===== src/rtl/ex_stage_if.sv =====
// Bus between ID/EX (operands and control in), the EX/MEM register (out) and the
// MEM-stage miss/stall handshake of the RV32IM execute stage.
interface ex_stage_if;
  logic [31:0] pc_4_ID;
  logic [31:0] op_a_ID;
  logic [31:0] op_b_ID;
  logic [31:0] rd2_ID;
  logic [4:0]  reg_wb_addr_ID;
  logic        ctrl_mem_r_ID;
  logic        ctrl_mem_w_ID;
  logic [2:0]  funct3_ID;
  logic        ctrl_reg_write_ID;
  logic [1:0]  ctrl_wb_reg_src_ID;
  logic [3:0]  alu_op_ID;
  logic        md_ID;
  logic        miss;
  logic        stall_EX;
  logic [31:0] pc_4_EX;
  logic [31:0] alu_out_EX;
  logic [31:0] rd2_EX;
  logic [4:0]  reg_wb_addr_EX;
  logic        ctrl_mem_r_EX;
  logic        ctrl_mem_w_EX;
  logic        ctrl_reg_write_EX;
  logic [2:0]  funct3_EX;
  logic [1:0]  ctrl_wb_reg_src_EX;

  modport master (
    output pc_4_ID, op_a_ID, op_b_ID, rd2_ID, reg_wb_addr_ID, ctrl_mem_r_ID,
           ctrl_mem_w_ID, funct3_ID, ctrl_reg_write_ID, ctrl_wb_reg_src_ID,
           alu_op_ID, md_ID, miss,
    input  stall_EX, pc_4_EX, alu_out_EX, rd2_EX, reg_wb_addr_EX, ctrl_mem_r_EX,
           ctrl_mem_w_EX, ctrl_reg_write_EX, funct3_EX, ctrl_wb_reg_src_EX
  );

  modport slave (
    input  pc_4_ID, op_a_ID, op_b_ID, rd2_ID, reg_wb_addr_ID, ctrl_mem_r_ID,
           ctrl_mem_w_ID, funct3_ID, ctrl_reg_write_ID, ctrl_wb_reg_src_ID,
           alu_op_ID, md_ID, miss,
    output stall_EX, pc_4_EX, alu_out_EX, rd2_EX, reg_wb_addr_EX, ctrl_mem_r_EX,
           ctrl_mem_w_EX, ctrl_reg_write_EX, funct3_EX, ctrl_wb_reg_src_EX
  );
endinterface


===== src/rtl/ex_stage.sv =====
// RV32IM execute stage: single-cycle ALU, iterative shift-add / restoring-divide
// mul/div unit, and the EX/MEM pipeline register with miss hold and bubble insert.
//
// state | meaning
// IDLE  | no mul/div in flight; starts one when md_ID=1 and miss=0
// BUSY  | one multiply/divide iteration per cycle
// DONE  | result ready; written to EX/MEM on the first cycle without miss
module ex_stage #(
  parameter int XLEN      = 32,
  parameter int MD_CYCLES = 32
) (
  input logic     clk,
  input logic     rst,
  ex_stage_if.slave bus
);
  localparam int CW = $clog2(MD_CYCLES + 1);

  typedef enum logic [1:0] {IDLE, BUSY, DONE} md_state_e;

  md_state_e   state_q, state_d;
  logic [CW-1:0] cnt_q, cnt_d;
  logic [2:0]  op_q, op_d;
  logic [31:0] mb_q, mb_d;
  logic [63:0] acc_q, acc_d;
  logic        neg_lo_q, neg_lo_d, neg_r_q, neg_r_d;
  logic        sp_q, sp_d;
  logic [31:0] sp_res_q, sp_res_d;

  logic [31:0] pc_4_q, pc_4_d, alu_out_q, alu_out_d, rd2_q, rd2_d;
  logic [4:0]  rd_q, rd_d;
  logic        mem_r_q, mem_r_d, mem_w_q, mem_w_d, reg_write_q, reg_write_d;
  logic [2:0]  funct3_q, funct3_d;
  logic [1:0]  wb_src_q, wb_src_d;

  logic [XLEN-1:0] alu_res;
  logic [4:0]  shamt;
  logic        stall;

  assign shamt = bus.op_b_ID[4:0];

  always_comb begin
    alu_res = '0;
    case (bus.alu_op_ID)
      4'd0:  alu_res = bus.op_a_ID + bus.op_b_ID;
      4'd1:  alu_res = bus.op_a_ID - bus.op_b_ID;
      4'd2:  alu_res = bus.op_a_ID << shamt;
      4'd3:  alu_res = {{(XLEN-1){1'b0}}, $signed(bus.op_a_ID) < $signed(bus.op_b_ID)};
      4'd4:  alu_res = {{(XLEN-1){1'b0}}, bus.op_a_ID < bus.op_b_ID};
      4'd5:  alu_res = bus.op_a_ID ^ bus.op_b_ID;
      4'd6:  alu_res = bus.op_a_ID >> shamt;
      4'd7:  alu_res = $signed(bus.op_a_ID) >>> shamt;
      4'd8:  alu_res = bus.op_a_ID | bus.op_b_ID;
      4'd9:  alu_res = bus.op_a_ID & bus.op_b_ID;
      4'd10: alu_res = bus.op_b_ID;
      default: alu_res = '0;
    endcase
  end

  // Operand conditioning at start: the iterative core works on magnitudes only.
  logic        is_div, a_signed, b_signed, a_neg, b_neg, div_zero, div_ovf;
  logic [31:0] mag_a, mag_b;

  always_comb begin
    is_div   = bus.funct3_ID[2];
    a_signed = is_div ? ~bus.funct3_ID[0]
                      : (bus.funct3_ID == 3'd1) || (bus.funct3_ID == 3'd2);
    b_signed = is_div ? ~bus.funct3_ID[0] : (bus.funct3_ID == 3'd1);
    a_neg    = a_signed & bus.op_a_ID[31];
    b_neg    = b_signed & bus.op_b_ID[31];
    mag_a    = a_neg ? -bus.op_a_ID : bus.op_a_ID;
    mag_b    = b_neg ? -bus.op_b_ID : bus.op_b_ID;
    div_zero = is_div && (bus.op_b_ID == 32'd0);
    div_ovf  = is_div && !bus.funct3_ID[0] && (bus.op_a_ID == 32'h8000_0000) &&
               (bus.op_b_ID == 32'hFFFF_FFFF);
  end

  logic [32:0] mul_sum, div_sh, div_trial;
  logic [63:0] mul_next, div_next, prod;
  logic [31:0] quo, rem, md_res;

  always_comb begin
    mul_sum   = {1'b0, acc_q[63:32]} + (acc_q[0] ? {1'b0, mb_q} : 33'd0);
    mul_next  = {mul_sum, acc_q[31:1]};
    div_sh    = acc_q[63:31];
    div_trial = div_sh - {1'b0, mb_q};
    div_next  = div_trial[32] ? {div_sh[31:0], acc_q[30:0], 1'b0}
                              : {div_trial[31:0], acc_q[30:0], 1'b1};
    prod      = neg_lo_q ? -acc_q : acc_q;
    quo       = neg_lo_q ? -acc_q[31:0] : acc_q[31:0];
    rem       = neg_r_q ? -acc_q[63:32] : acc_q[63:32];
    if (sp_q)             md_res = sp_res_q;
    else if (op_q == 3'd0) md_res = prod[31:0];
    else if (!op_q[2])    md_res = prod[63:32];
    else if (!op_q[1])    md_res = quo;
    else                  md_res = rem;
  end

  assign stall = !rst && (bus.miss || (state_q == BUSY) ||
                          (bus.md_ID && (state_q != DONE)));

  always_comb begin
    state_d  = state_q;
    cnt_d    = cnt_q;
    op_d     = op_q;
    mb_d     = mb_q;
    acc_d    = acc_q;
    neg_lo_d = neg_lo_q;
    neg_r_d  = neg_r_q;
    sp_d     = sp_q;
    sp_res_d = sp_res_q;
    case (state_q)
      IDLE: if (bus.md_ID && !bus.miss) begin
        op_d     = bus.funct3_ID;
        mb_d     = mag_b;
        acc_d    = {32'd0, mag_a};
        neg_lo_d = a_neg ^ b_neg;
        neg_r_d  = a_neg;
        cnt_d    = '0;
        sp_d     = div_zero || div_ovf;
        if (div_zero) sp_res_d = bus.funct3_ID[1] ? bus.op_a_ID : 32'hFFFF_FFFF;
        else          sp_res_d = bus.funct3_ID[1] ? 32'd0 : 32'h8000_0000;
        state_d  = (div_zero || div_ovf) ? DONE : BUSY;
      end
      BUSY: begin
        acc_d = op_q[2] ? div_next : mul_next;
        cnt_d = cnt_q + 1'b1;
        if (cnt_q == CW'(MD_CYCLES - 1)) state_d = DONE;
      end
      DONE: if (!bus.miss) state_d = IDLE;
      default: state_d = IDLE;
    endcase
  end

  always_comb begin
    pc_4_d      = pc_4_q;
    alu_out_d   = alu_out_q;
    rd2_d       = rd2_q;
    rd_d        = rd_q;
    mem_r_d     = mem_r_q;
    mem_w_d     = mem_w_q;
    reg_write_d = reg_write_q;
    funct3_d    = funct3_q;
    wb_src_d    = wb_src_q;
    if (bus.miss) begin
      // hold everything while MEM is stalled on a miss
    end else if (stall) begin
      pc_4_d      = '0;
      alu_out_d   = '0;
      rd2_d       = '0;
      rd_d        = '0;
      mem_r_d     = 1'b0;
      mem_w_d     = 1'b0;
      reg_write_d = 1'b0;
      funct3_d    = '0;
      wb_src_d    = '0;
    end else begin
      pc_4_d      = bus.pc_4_ID;
      alu_out_d   = (state_q == DONE) ? md_res : alu_res;
      rd2_d       = bus.rd2_ID;
      rd_d        = bus.reg_wb_addr_ID;
      mem_r_d     = bus.ctrl_mem_r_ID;
      mem_w_d     = bus.ctrl_mem_w_ID;
      reg_write_d = bus.ctrl_reg_write_ID;
      funct3_d    = bus.funct3_ID;
      wb_src_d    = bus.ctrl_wb_reg_src_ID;
    end
  end

  always_ff @(posedge clk) begin
    if (rst) begin
      state_q     <= IDLE;
      cnt_q       <= '0;
      op_q        <= '0;
      mb_q        <= '0;
      acc_q       <= '0;
      neg_lo_q    <= 1'b0;
      neg_r_q     <= 1'b0;
      sp_q        <= 1'b0;
      sp_res_q    <= '0;
      pc_4_q      <= '0;
      alu_out_q   <= '0;
      rd2_q       <= '0;
      rd_q        <= '0;
      mem_r_q     <= 1'b0;
      mem_w_q     <= 1'b0;
      reg_write_q <= 1'b0;
      funct3_q    <= '0;
      wb_src_q    <= '0;
    end else begin
      state_q     <= state_d;
      cnt_q       <= cnt_d;
      op_q        <= op_d;
      mb_q        <= mb_d;
      acc_q       <= acc_d;
      neg_lo_q    <= neg_lo_d;
      neg_r_q     <= neg_r_d;
      sp_q        <= sp_d;
      sp_res_q    <= sp_res_d;
      pc_4_q      <= pc_4_d;
      alu_out_q   <= alu_out_d;
      rd2_q       <= rd2_d;
      rd_q        <= rd_d;
      mem_r_q     <= mem_r_d;
      mem_w_q     <= mem_w_d;
      reg_write_q <= reg_write_d;
      funct3_q    <= funct3_d;
      wb_src_q    <= wb_src_d;
    end
  end

  assign bus.stall_EX           = stall;
  assign bus.pc_4_EX            = pc_4_q;
  assign bus.alu_out_EX         = alu_out_q;
  assign bus.rd2_EX             = rd2_q;
  assign bus.reg_wb_addr_EX     = rd_q;
  assign bus.ctrl_mem_r_EX      = mem_r_q;
  assign bus.ctrl_mem_w_EX      = mem_w_q;
  assign bus.ctrl_reg_write_EX  = reg_write_q;
  assign bus.funct3_EX          = funct3_q;
  assign bus.ctrl_wb_reg_src_EX = wb_src_q;
endmodule

===== src/flat_wrapper.sv =====
// flat-port wrapper written by rule: the top's interface ports become plain ports
module ex_stage_flat 
#(
  parameter int XLEN      = 32,
  parameter int MD_CYCLES = 32
)
  (clk, rst, bus_pc_4_ID, bus_op_a_ID, bus_op_b_ID, bus_rd2_ID, bus_reg_wb_addr_ID, bus_ctrl_mem_r_ID, bus_ctrl_mem_w_ID, bus_funct3_ID, bus_ctrl_reg_write_ID, bus_ctrl_wb_reg_src_ID, bus_alu_op_ID, bus_md_ID, bus_miss, bus_stall_EX, bus_pc_4_EX, bus_alu_out_EX, bus_rd2_EX, bus_reg_wb_addr_EX, bus_ctrl_mem_r_EX, bus_ctrl_mem_w_EX, bus_ctrl_reg_write_EX, bus_funct3_EX, bus_ctrl_wb_reg_src_EX);
  ex_stage_if bus_i ();
  input logic clk;
  input logic rst;
  input wire logic [$bits(bus_i.pc_4_ID)-1:0] bus_pc_4_ID;
  input wire logic [$bits(bus_i.op_a_ID)-1:0] bus_op_a_ID;
  input wire logic [$bits(bus_i.op_b_ID)-1:0] bus_op_b_ID;
  input wire logic [$bits(bus_i.rd2_ID)-1:0] bus_rd2_ID;
  input wire logic [$bits(bus_i.reg_wb_addr_ID)-1:0] bus_reg_wb_addr_ID;
  input wire logic [$bits(bus_i.ctrl_mem_r_ID)-1:0] bus_ctrl_mem_r_ID;
  input wire logic [$bits(bus_i.ctrl_mem_w_ID)-1:0] bus_ctrl_mem_w_ID;
  input wire logic [$bits(bus_i.funct3_ID)-1:0] bus_funct3_ID;
  input wire logic [$bits(bus_i.ctrl_reg_write_ID)-1:0] bus_ctrl_reg_write_ID;
  input wire logic [$bits(bus_i.ctrl_wb_reg_src_ID)-1:0] bus_ctrl_wb_reg_src_ID;
  input wire logic [$bits(bus_i.alu_op_ID)-1:0] bus_alu_op_ID;
  input wire logic [$bits(bus_i.md_ID)-1:0] bus_md_ID;
  input wire logic [$bits(bus_i.miss)-1:0] bus_miss;
  output wire logic [$bits(bus_i.stall_EX)-1:0] bus_stall_EX;
  output wire logic [$bits(bus_i.pc_4_EX)-1:0] bus_pc_4_EX;
  output wire logic [$bits(bus_i.alu_out_EX)-1:0] bus_alu_out_EX;
  output wire logic [$bits(bus_i.rd2_EX)-1:0] bus_rd2_EX;
  output wire logic [$bits(bus_i.reg_wb_addr_EX)-1:0] bus_reg_wb_addr_EX;
  output wire logic [$bits(bus_i.ctrl_mem_r_EX)-1:0] bus_ctrl_mem_r_EX;
  output wire logic [$bits(bus_i.ctrl_mem_w_EX)-1:0] bus_ctrl_mem_w_EX;
  output wire logic [$bits(bus_i.ctrl_reg_write_EX)-1:0] bus_ctrl_reg_write_EX;
  output wire logic [$bits(bus_i.funct3_EX)-1:0] bus_funct3_EX;
  output wire logic [$bits(bus_i.ctrl_wb_reg_src_EX)-1:0] bus_ctrl_wb_reg_src_EX;
  assign bus_i.pc_4_ID = bus_pc_4_ID;
  assign bus_i.op_a_ID = bus_op_a_ID;
  assign bus_i.op_b_ID = bus_op_b_ID;
  assign bus_i.rd2_ID = bus_rd2_ID;
  assign bus_i.reg_wb_addr_ID = bus_reg_wb_addr_ID;
  assign bus_i.ctrl_mem_r_ID = bus_ctrl_mem_r_ID;
  assign bus_i.ctrl_mem_w_ID = bus_ctrl_mem_w_ID;
  assign bus_i.funct3_ID = bus_funct3_ID;
  assign bus_i.ctrl_reg_write_ID = bus_ctrl_reg_write_ID;
  assign bus_i.ctrl_wb_reg_src_ID = bus_ctrl_wb_reg_src_ID;
  assign bus_i.alu_op_ID = bus_alu_op_ID;
  assign bus_i.md_ID = bus_md_ID;
  assign bus_i.miss = bus_miss;
  assign bus_stall_EX = bus_i.stall_EX;
  assign bus_pc_4_EX = bus_i.pc_4_EX;
  assign bus_alu_out_EX = bus_i.alu_out_EX;
  assign bus_rd2_EX = bus_i.rd2_EX;
  assign bus_reg_wb_addr_EX = bus_i.reg_wb_addr_EX;
  assign bus_ctrl_mem_r_EX = bus_i.ctrl_mem_r_EX;
  assign bus_ctrl_mem_w_EX = bus_i.ctrl_mem_w_EX;
  assign bus_ctrl_reg_write_EX = bus_i.ctrl_reg_write_EX;
  assign bus_funct3_EX = bus_i.funct3_EX;
  assign bus_ctrl_wb_reg_src_EX = bus_i.ctrl_wb_reg_src_EX;
  ex_stage #(.XLEN(XLEN), .MD_CYCLES(MD_CYCLES)) u_core (.clk(clk), .rst(rst), .bus(bus_i));
endmodule

===== config.mk =====
export PLATFORM = ihp-sg13g2
export DESIGN_NAME = ex_stage_flat
export DESIGN_NICKNAME = d
export VERILOG_FILES = /design/src/rtl/ex_stage_if.sv /design/src/rtl/ex_stage.sv /design/src/flat_wrapper.sv
export SDC_FILE = /design/constraint.sdc
export NUM_CORES = 2
export LEC_CHECK = 0
export ABC_AREA = 1
export BUFFER_PORTS_ARGS = -buffer_cell sg13g2_buf_2
export CAP_MARGIN = 0
export CORE_MARGIN = 20
export CORE_UTILIZATION = 56
export DETAILED_ROUTE_END_ITERATION = 12
export PLACE_DENSITY = 0.76
export SYNTH_ARGS = -nofsm -noshare
export SYNTH_HDL_FRONTEND = slang
export SYNTH_SLANG_ARGS = --single-unit

===== constraint.sdc =====
create_clock -name clk -period 5.9 [get_ports clk]
set_input_delay 0.59 -clock clk [delete_from_list [all_inputs] [get_ports clk]]
set_output_delay 0.59 -clock clk [all_outputs]
set_load 0.05 [all_outputs]

# --- Word level (Yosys, flattened, before mapping) ---
# Cells that the tools add are included.
# W data, S select, Z words.
op_classes:
  n_eq_ne: 21
  addsub: 10
  shift: 3
  n_bitwise: 7
  n_mux: 37
  order_cmp: 2
  n_reduce_logical: 22
  div_mod_pow: 0
  mul: 0
ops:
  columns: ["operator", "count"]
  rows:
  - ["$mux W32", 16]
  - ["$pmux W32 S11", 1]
  - ["$mux W64", 4]
  - ["$neg A32 Y32", 4]
  - ["$pmux W64 S2", 1]
  - ["$eq A32 B32 Y1 const B", 2]
  - ["$lt A32 B32 Y1", 2]
  - ["$neg A64 Y64", 1]
  - ["$add A32 B33 Y33", 1]
  - ["$sub A33 B32 Y33", 1]
  - ["$add A32 B32 Y32", 1]
  - ["$and A32 B32 Y32", 1]
  - ["$logic_not A32 Y1", 1]
  - ["$or A32 B32 Y32", 1]
  - ["$shl A32 B5 Y32", 1]
  - ["$shr A32 B5 Y32", 1]
  - ["$sshr A32 B5 Y32", 1]
  - ["$sub A32 B32 Y32", 1]
  - ["$xor A32 B32 Y32", 1]
  - ["$eq A4 B3 Y1 const B", 4]
  - ["$eq A4 B4 Y1 const B", 3]
  - ["$pmux W6 S2", 1]
  - ["$mux W2", 5]
  - ["$eq A4 B2 Y1 const B", 2]
  - ["26 further kinds", 45]
totals:
  input_bits: 149
  output_inout_bits: 110
  latch_bits: 0
  rom_bits: 0
  reg_bits: 251
  n_memories: 0
  wordCells: 120
  ram_bits: 0

# --- Longest topological paths before layout ---
depth:
  ltp_word: 8
  mapped_depth: 48
  mapped_depth_nobuf: 47

# --- Worst setup path before layout ---
# OpenSTA, ideal clock, no wires.
synth_path:
  path_kind: "input -> register"
  start: "in bus_op_a_ID[0]"
  end: "reg u_core.sp_q"
  setup_slack_ns: 2.411
  arrival_ns: 3.373
  required_ns: 5.784
  setup_time_ns: 0.116
  path_buffers: 1
  path_stages: 48
  cell_sequence: "buf_8 nor2_2 nand3_1 nor2_2 inv_2 nor2_2 inv_2 nor2_2 nand3_1 nor2_2 inv_2 nor2_2 inv_2 nor2_2 nand2_2 nor2_2 inv_2 nor2_2 [... 12 more ...] nand2_2 nor2_2 inv_2 nor2_2 inv_2 nor2_2 inv_2 nor2_2 nand2_2 nor2_2 inv_2 nor2_2 inv_2 nor3_2 nand4_1 nand3_1 nand2b_2 and2_1"
synth_lines:
  columns: ["element", "line", "text"]
  rows:
  - ["start: declaration", "flat_wrapper.sv:12", "input wire logic [$bits(bus_i.op_a_ID)-1:0] bus_op_a_ID;"]
  - ["end signal: assignment", "ex_stage.sv:197", "sp_q <= sp_d;"]
  - ["end: declaration", "ex_stage.sv:26", "logic sp_q, sp_d;"]

# --- Final worst setup path ---
layout_path:
  start: "reg u_core.acc_q[0]"
  end: "reg u_core.alu_out_q[17] (netlist: u_core.bus.alu_out_EX[17])"
layout_between:
  elab_chain_len: 8
  word_cells_on_any_way: 10
  cone_classes: "2 x add/sub; 8 x mux"
layout_lines:
  columns: ["element", "line", "text"]
  rows:
  - ["start: declaration", "ex_stage.sv:24", "logic [63:0] acc_q, acc_d;"]
  - ["start signal: assignment", "ex_stage.sv:175", "acc_q <= '0;"]
  - ["start signal: assignment", "ex_stage.sv:194", "acc_q <= acc_d;"]
  - ["$neg A32 Y32", "ex_stage.sv:89", "quo = neg_lo_q ? -acc_q[31:0] : acc_q[31:0];"]
  - ["$mux W32", "ex_stage.sv:89", null]
  - ["$mux W32", "ex_stage.sv:94", "else if (!op_q[1]) md_res = quo;"]
  - ["$mux W32", "ex_stage.sv:93", "else if (!op_q[2]) md_res = prod[63:32];"]
  - ["$mux W32 (*)", "ex_stage.sv:92", "else if (op_q == 3'd0) md_res = prod[31:0];"]
  - ["$mux W32 (*)", "ex_stage.sv:91", "if (sp_q) md_res = sp_res_q;"]
  - ["$mux W32 (*)", "ex_stage.sv:158", "alu_out_d = (state_q == DONE) ? md_res : alu_res;"]
  - ["$mux W32 (*)", "ex_stage.sv:146", "end else if (stall) begin"]
  - ["end signal: assignment", "ex_stage.sv:200", "alu_out_q <= alu_out_d;"]
  - ["end: declaration", "ex_stage.sv:29", "logic [31:0] pc_4_q, pc_4_d, alu_out_q, alu_out_d, rd2_q, rd2_d;"]
# Mark *: on every way between the ends. The rest lies on a longest branch, timed or not.
# A chain may end at the register's enable or synchronous reset.

==> metrics.txt <==
crit path from u_core.acc_q[0]$_SDFFE_PP0P_; IO Port Bufs roughly 260; Synth Cell Area 49,300 sq um; GRT Total Usage 0.154; clock latency on the worst-skew pair 270 ps; post-route ant nets 0; FMAX approximately 240 MHz; fin cells 4,855; WL final around 140 mm; Slew @ Worst Pin between 500 and 600 ps; Mapped Cells roughly 4,300; Final Skew about 9.5 ps; Internal between 4 and 5 mW; power density cells 144 nW/um^2; r2r setup slk between 1500 and 2000 ps; Iteration-0 DRC Markers ~2,700; sw power 2.92 mW; HP Class register to register; Critical Path Sink u_core.bus.alu_out_EX[17]$_SDFFE_PP0N_; crit start category register; number of global-route vias before repair about 29,000; initial antenna violation count 0; Sw Ratio 0.385; Post-CTS Resized 0; Mapped Avg Cell Area 11.4 sq um; vias per inst 6.49; Chip Height between 300 and 400 um; Final Cycle Share 0.698; reg2reg end u_core.bus.alu_out_EX[17]$_SDFFE_PP0N_; Initial Util 0.571; hold slack slightly above 300 ps; top cells by area, synth dfrbpq_1 (25%), nand2_1 (11%), a21oi_1 (10%); ant diodes 0; Tmin final just over 4000 ps; Metal4 Usage GRT 0.0164; Yosys top cell by area dfrbpq_1; CP max FO 8; H-tree depth reported by CTS 3; fin area roughly 53,000 sq um; critical path's slowest cell dfrbpq_1; Sequential Power Share 0.378; max_cap viols 0; Tap Cells 0; library cells used by synthesis 39; # clock sinks about 250; Place WS ~1700 ps; Max Transition Viols Final 0; Clk network pwr share 0.208; fin util 0.614; Fillers between 5,000 and 6,000; Leak around 2300 nW; row count 77; slowest stage delay, CP 270 ps; R2R depth 35; WL Metal3 between 50 and 60 mm; Setup violations, final 0; critical path's most frequent cell nor2_2; Worst EP arrival 4250 ps; Metal4 routed WL between 10 and 15 mm; DR WL/cell 28.5 um; TritonCTS clock tree built; I/O pin cnt roughly 260; critical path required time 6030 ps; RR Startpoint u_core.acc_q[0]$_SDFFE_PP0P_; Metal3 global-route usage 0.237; die width 337 um; max-fanout violation count 0; Post-synth top cells nand2_1 (726), a21oi_1 (562), nor2_1 (476); CP Class register to register; share of Yosys cell area claimed by the top area cell type 0.250; setup bufs post-CTS 0; root buffer cell buf_16; first-pass GRT wire length around 200 mm; Worst-path clk slew 30 ps; Comb pwr share 0.414; Final Power ~7.6 mW; CTS Buf Count between 40 and 50; grt peak-use layer Metal2; routed vias 31,503; Synth Warn # 1; Metal2 Use GR 0.378; Final Hold Fails 0; synthesized flop and latch total approximately 250; Worst Setup End Kind register; share of cells above drive strength 1 0.0937; largest net degree at the start of global routing 9; drt drc 0; clock buffer depth 3; most common cell in the netlist nand2_1; dpl cells approximately 4,800; core area 86,200 sq um; Layout Nets around 5,000; hold buffer count at CTS 0; Primary FF master, synth dfrbpq_1; Max IR drop VDD around 4.1 mV; final worst setup slack approximately 1800 ps; grt ovf 0; Pre-antenna DRT Iters 5; Fin Setup TNS 0 ps; RSZ-0062 raised after global routing false; placed cell areas ~51,000 sq um; RD Place Congestion between 0.6 and 0.7; Rel. slew slack 0.764; post-synthesis sequential area ratio 0.250; Metal2 wire length 64.5 mm; area grow syn2layout 7.46%; Worst Hold Launch u_core.sp_res_q[0]$_SDFFE_PP0P_; final HPWL from detailed placement about 120 mm; hold path cells 2; outcome finished, final reports clean; DIE AREA around 110,000 sq um
[registers in the layout, summed over array words and instances, names as in the netlist]
register,count
u_core.neg_r_q,1
u_core.bus.pc_4_EX,32
u_core.bus.funct3_EX,3
u_core.sp_res_q,32
u_core.bus.ctrl_reg_write_EX,1
u_core.bus.rd2_EX,32
u_core.op_q,3
u_core.cnt_q,6
u_core.neg_lo_q,1
u_core.acc_q,64
u_core.mb_q,32
u_core.bus.ctrl_mem_w_EX,1
u_core.bus.ctrl_wb_reg_src_EX,2
u_core.state_q,2
u_core.sp_q,1
u_core.bus.reg_wb_addr_EX,5
u_core.bus.alu_out_EX,32
u_core.bus.ctrl_mem_r_EX,1
[cell type report]
class,instances,area (sq um),share of cell area
Sequential cell,251,12300,0.232
Inverter,478,2780,0.0524
Tie cell,251,1820,0.0344
Timing Repair Buffer,616,4940,0.0933
Clock buffer,42,1910,0.0360
Multi-Input combinational cell,3217,29200,0.552
[critical path: cells and delay by family, from the launching register on]
kind / cells / cell delay, ps
flip-flops: 1 / 270
buffers and inverters: 5 / 490
AO/OA/AOI/OAI: 5 / 550
AND/OR/NAND/NOR: 25 / 2680
[kinds of logic after synthesis]
logic type / Yosys count / synth area share
and+or+nand+nor: 1887 / 0.313
xor gates and xnor gates: 114 / 0.0336
AOI/OAI and AO/OA: 1176 / 0.232
other: 1 / 0.000147
muxes: 40 / 0.0148
DFF: 251 / 0.250
buffers and inverters: 852 / 0.158
[placed cells by master (no fill, tap or decap), types with 19 or more instances in the layout]
cell type | Yosys | routed
a21oi_1 | 562 | 562
nor4_1 | 19 | 19
buf_1 | 225 | 358
nand2b_1 | 73 | 73
dfrbpq_1 | 251 | 251
nor2_1 | 476 | 476
nand3b_1 | 41 | 41
inv_2 | 56 | 56
xnor2_1 | 102 | 102
mux2_1 | 39 | 39
nand4_1 | 26 | 26
a221oi_1 | 67 | 67
a22oi_1 | 165 | 165
inv_1 | 410 | 410
nor2b_1 | 40 | 40
nand2_1 | 726 | 726
tiehi | 1 | 251
nand2_2 | 27 | 27
nand3_1 | 297 | 297
nor2_2 | 47 | 47
buf_2 | 29 | 258
o21ai_1 | 359 | 359
a21o_1 | 21 | 21
nor3_1 | 81 | 81
buf_16 | 18 | 42
[worst min path at each step]
stage	slack, ps	end
global route	320	u_core.bus.alu_out_EX[25]$_SDFFE_PP0N_
floorplan	280	u_core.sp_res_q[9]$_SDFFE_PP0P_
detailed placement	290	u_core.sp_res_q[20]$_SDFFE_PP0P_
CTS	300	u_core.sp_res_q[20]$_SDFFE_PP0P_
global placement	290	u_core.sp_res_q[20]$_SDFFE_PP0P_
finish	300	u_core.sp_res_q[0]$_SDFFE_PP0P_
[layer usage]
layer,up-vias,part of all wire
Metal2,14254,0.47
Metal3,1859,0.42
Metal4,64,0.11
Metal5,-,0.0044
Metal1,15326,-
[power by group through the flow]
stage / registers (mW) / logic, mW / clock network [mW]
2_1_floorplan: 2.84 / 2.40 / 0
3_3_place_gp: 2.88 / 3.03 / 0
3_5_place_dp: 2.89 / 3.05 / 0
4_1_cts: 2.87 / 3.07 / 1.58
5_1_grt: 2.90 / 3.46 / 1.64
6_report: 2.87 / 3.15 / 1.58
Note: power is estimated with default switching activity, not from simulation.
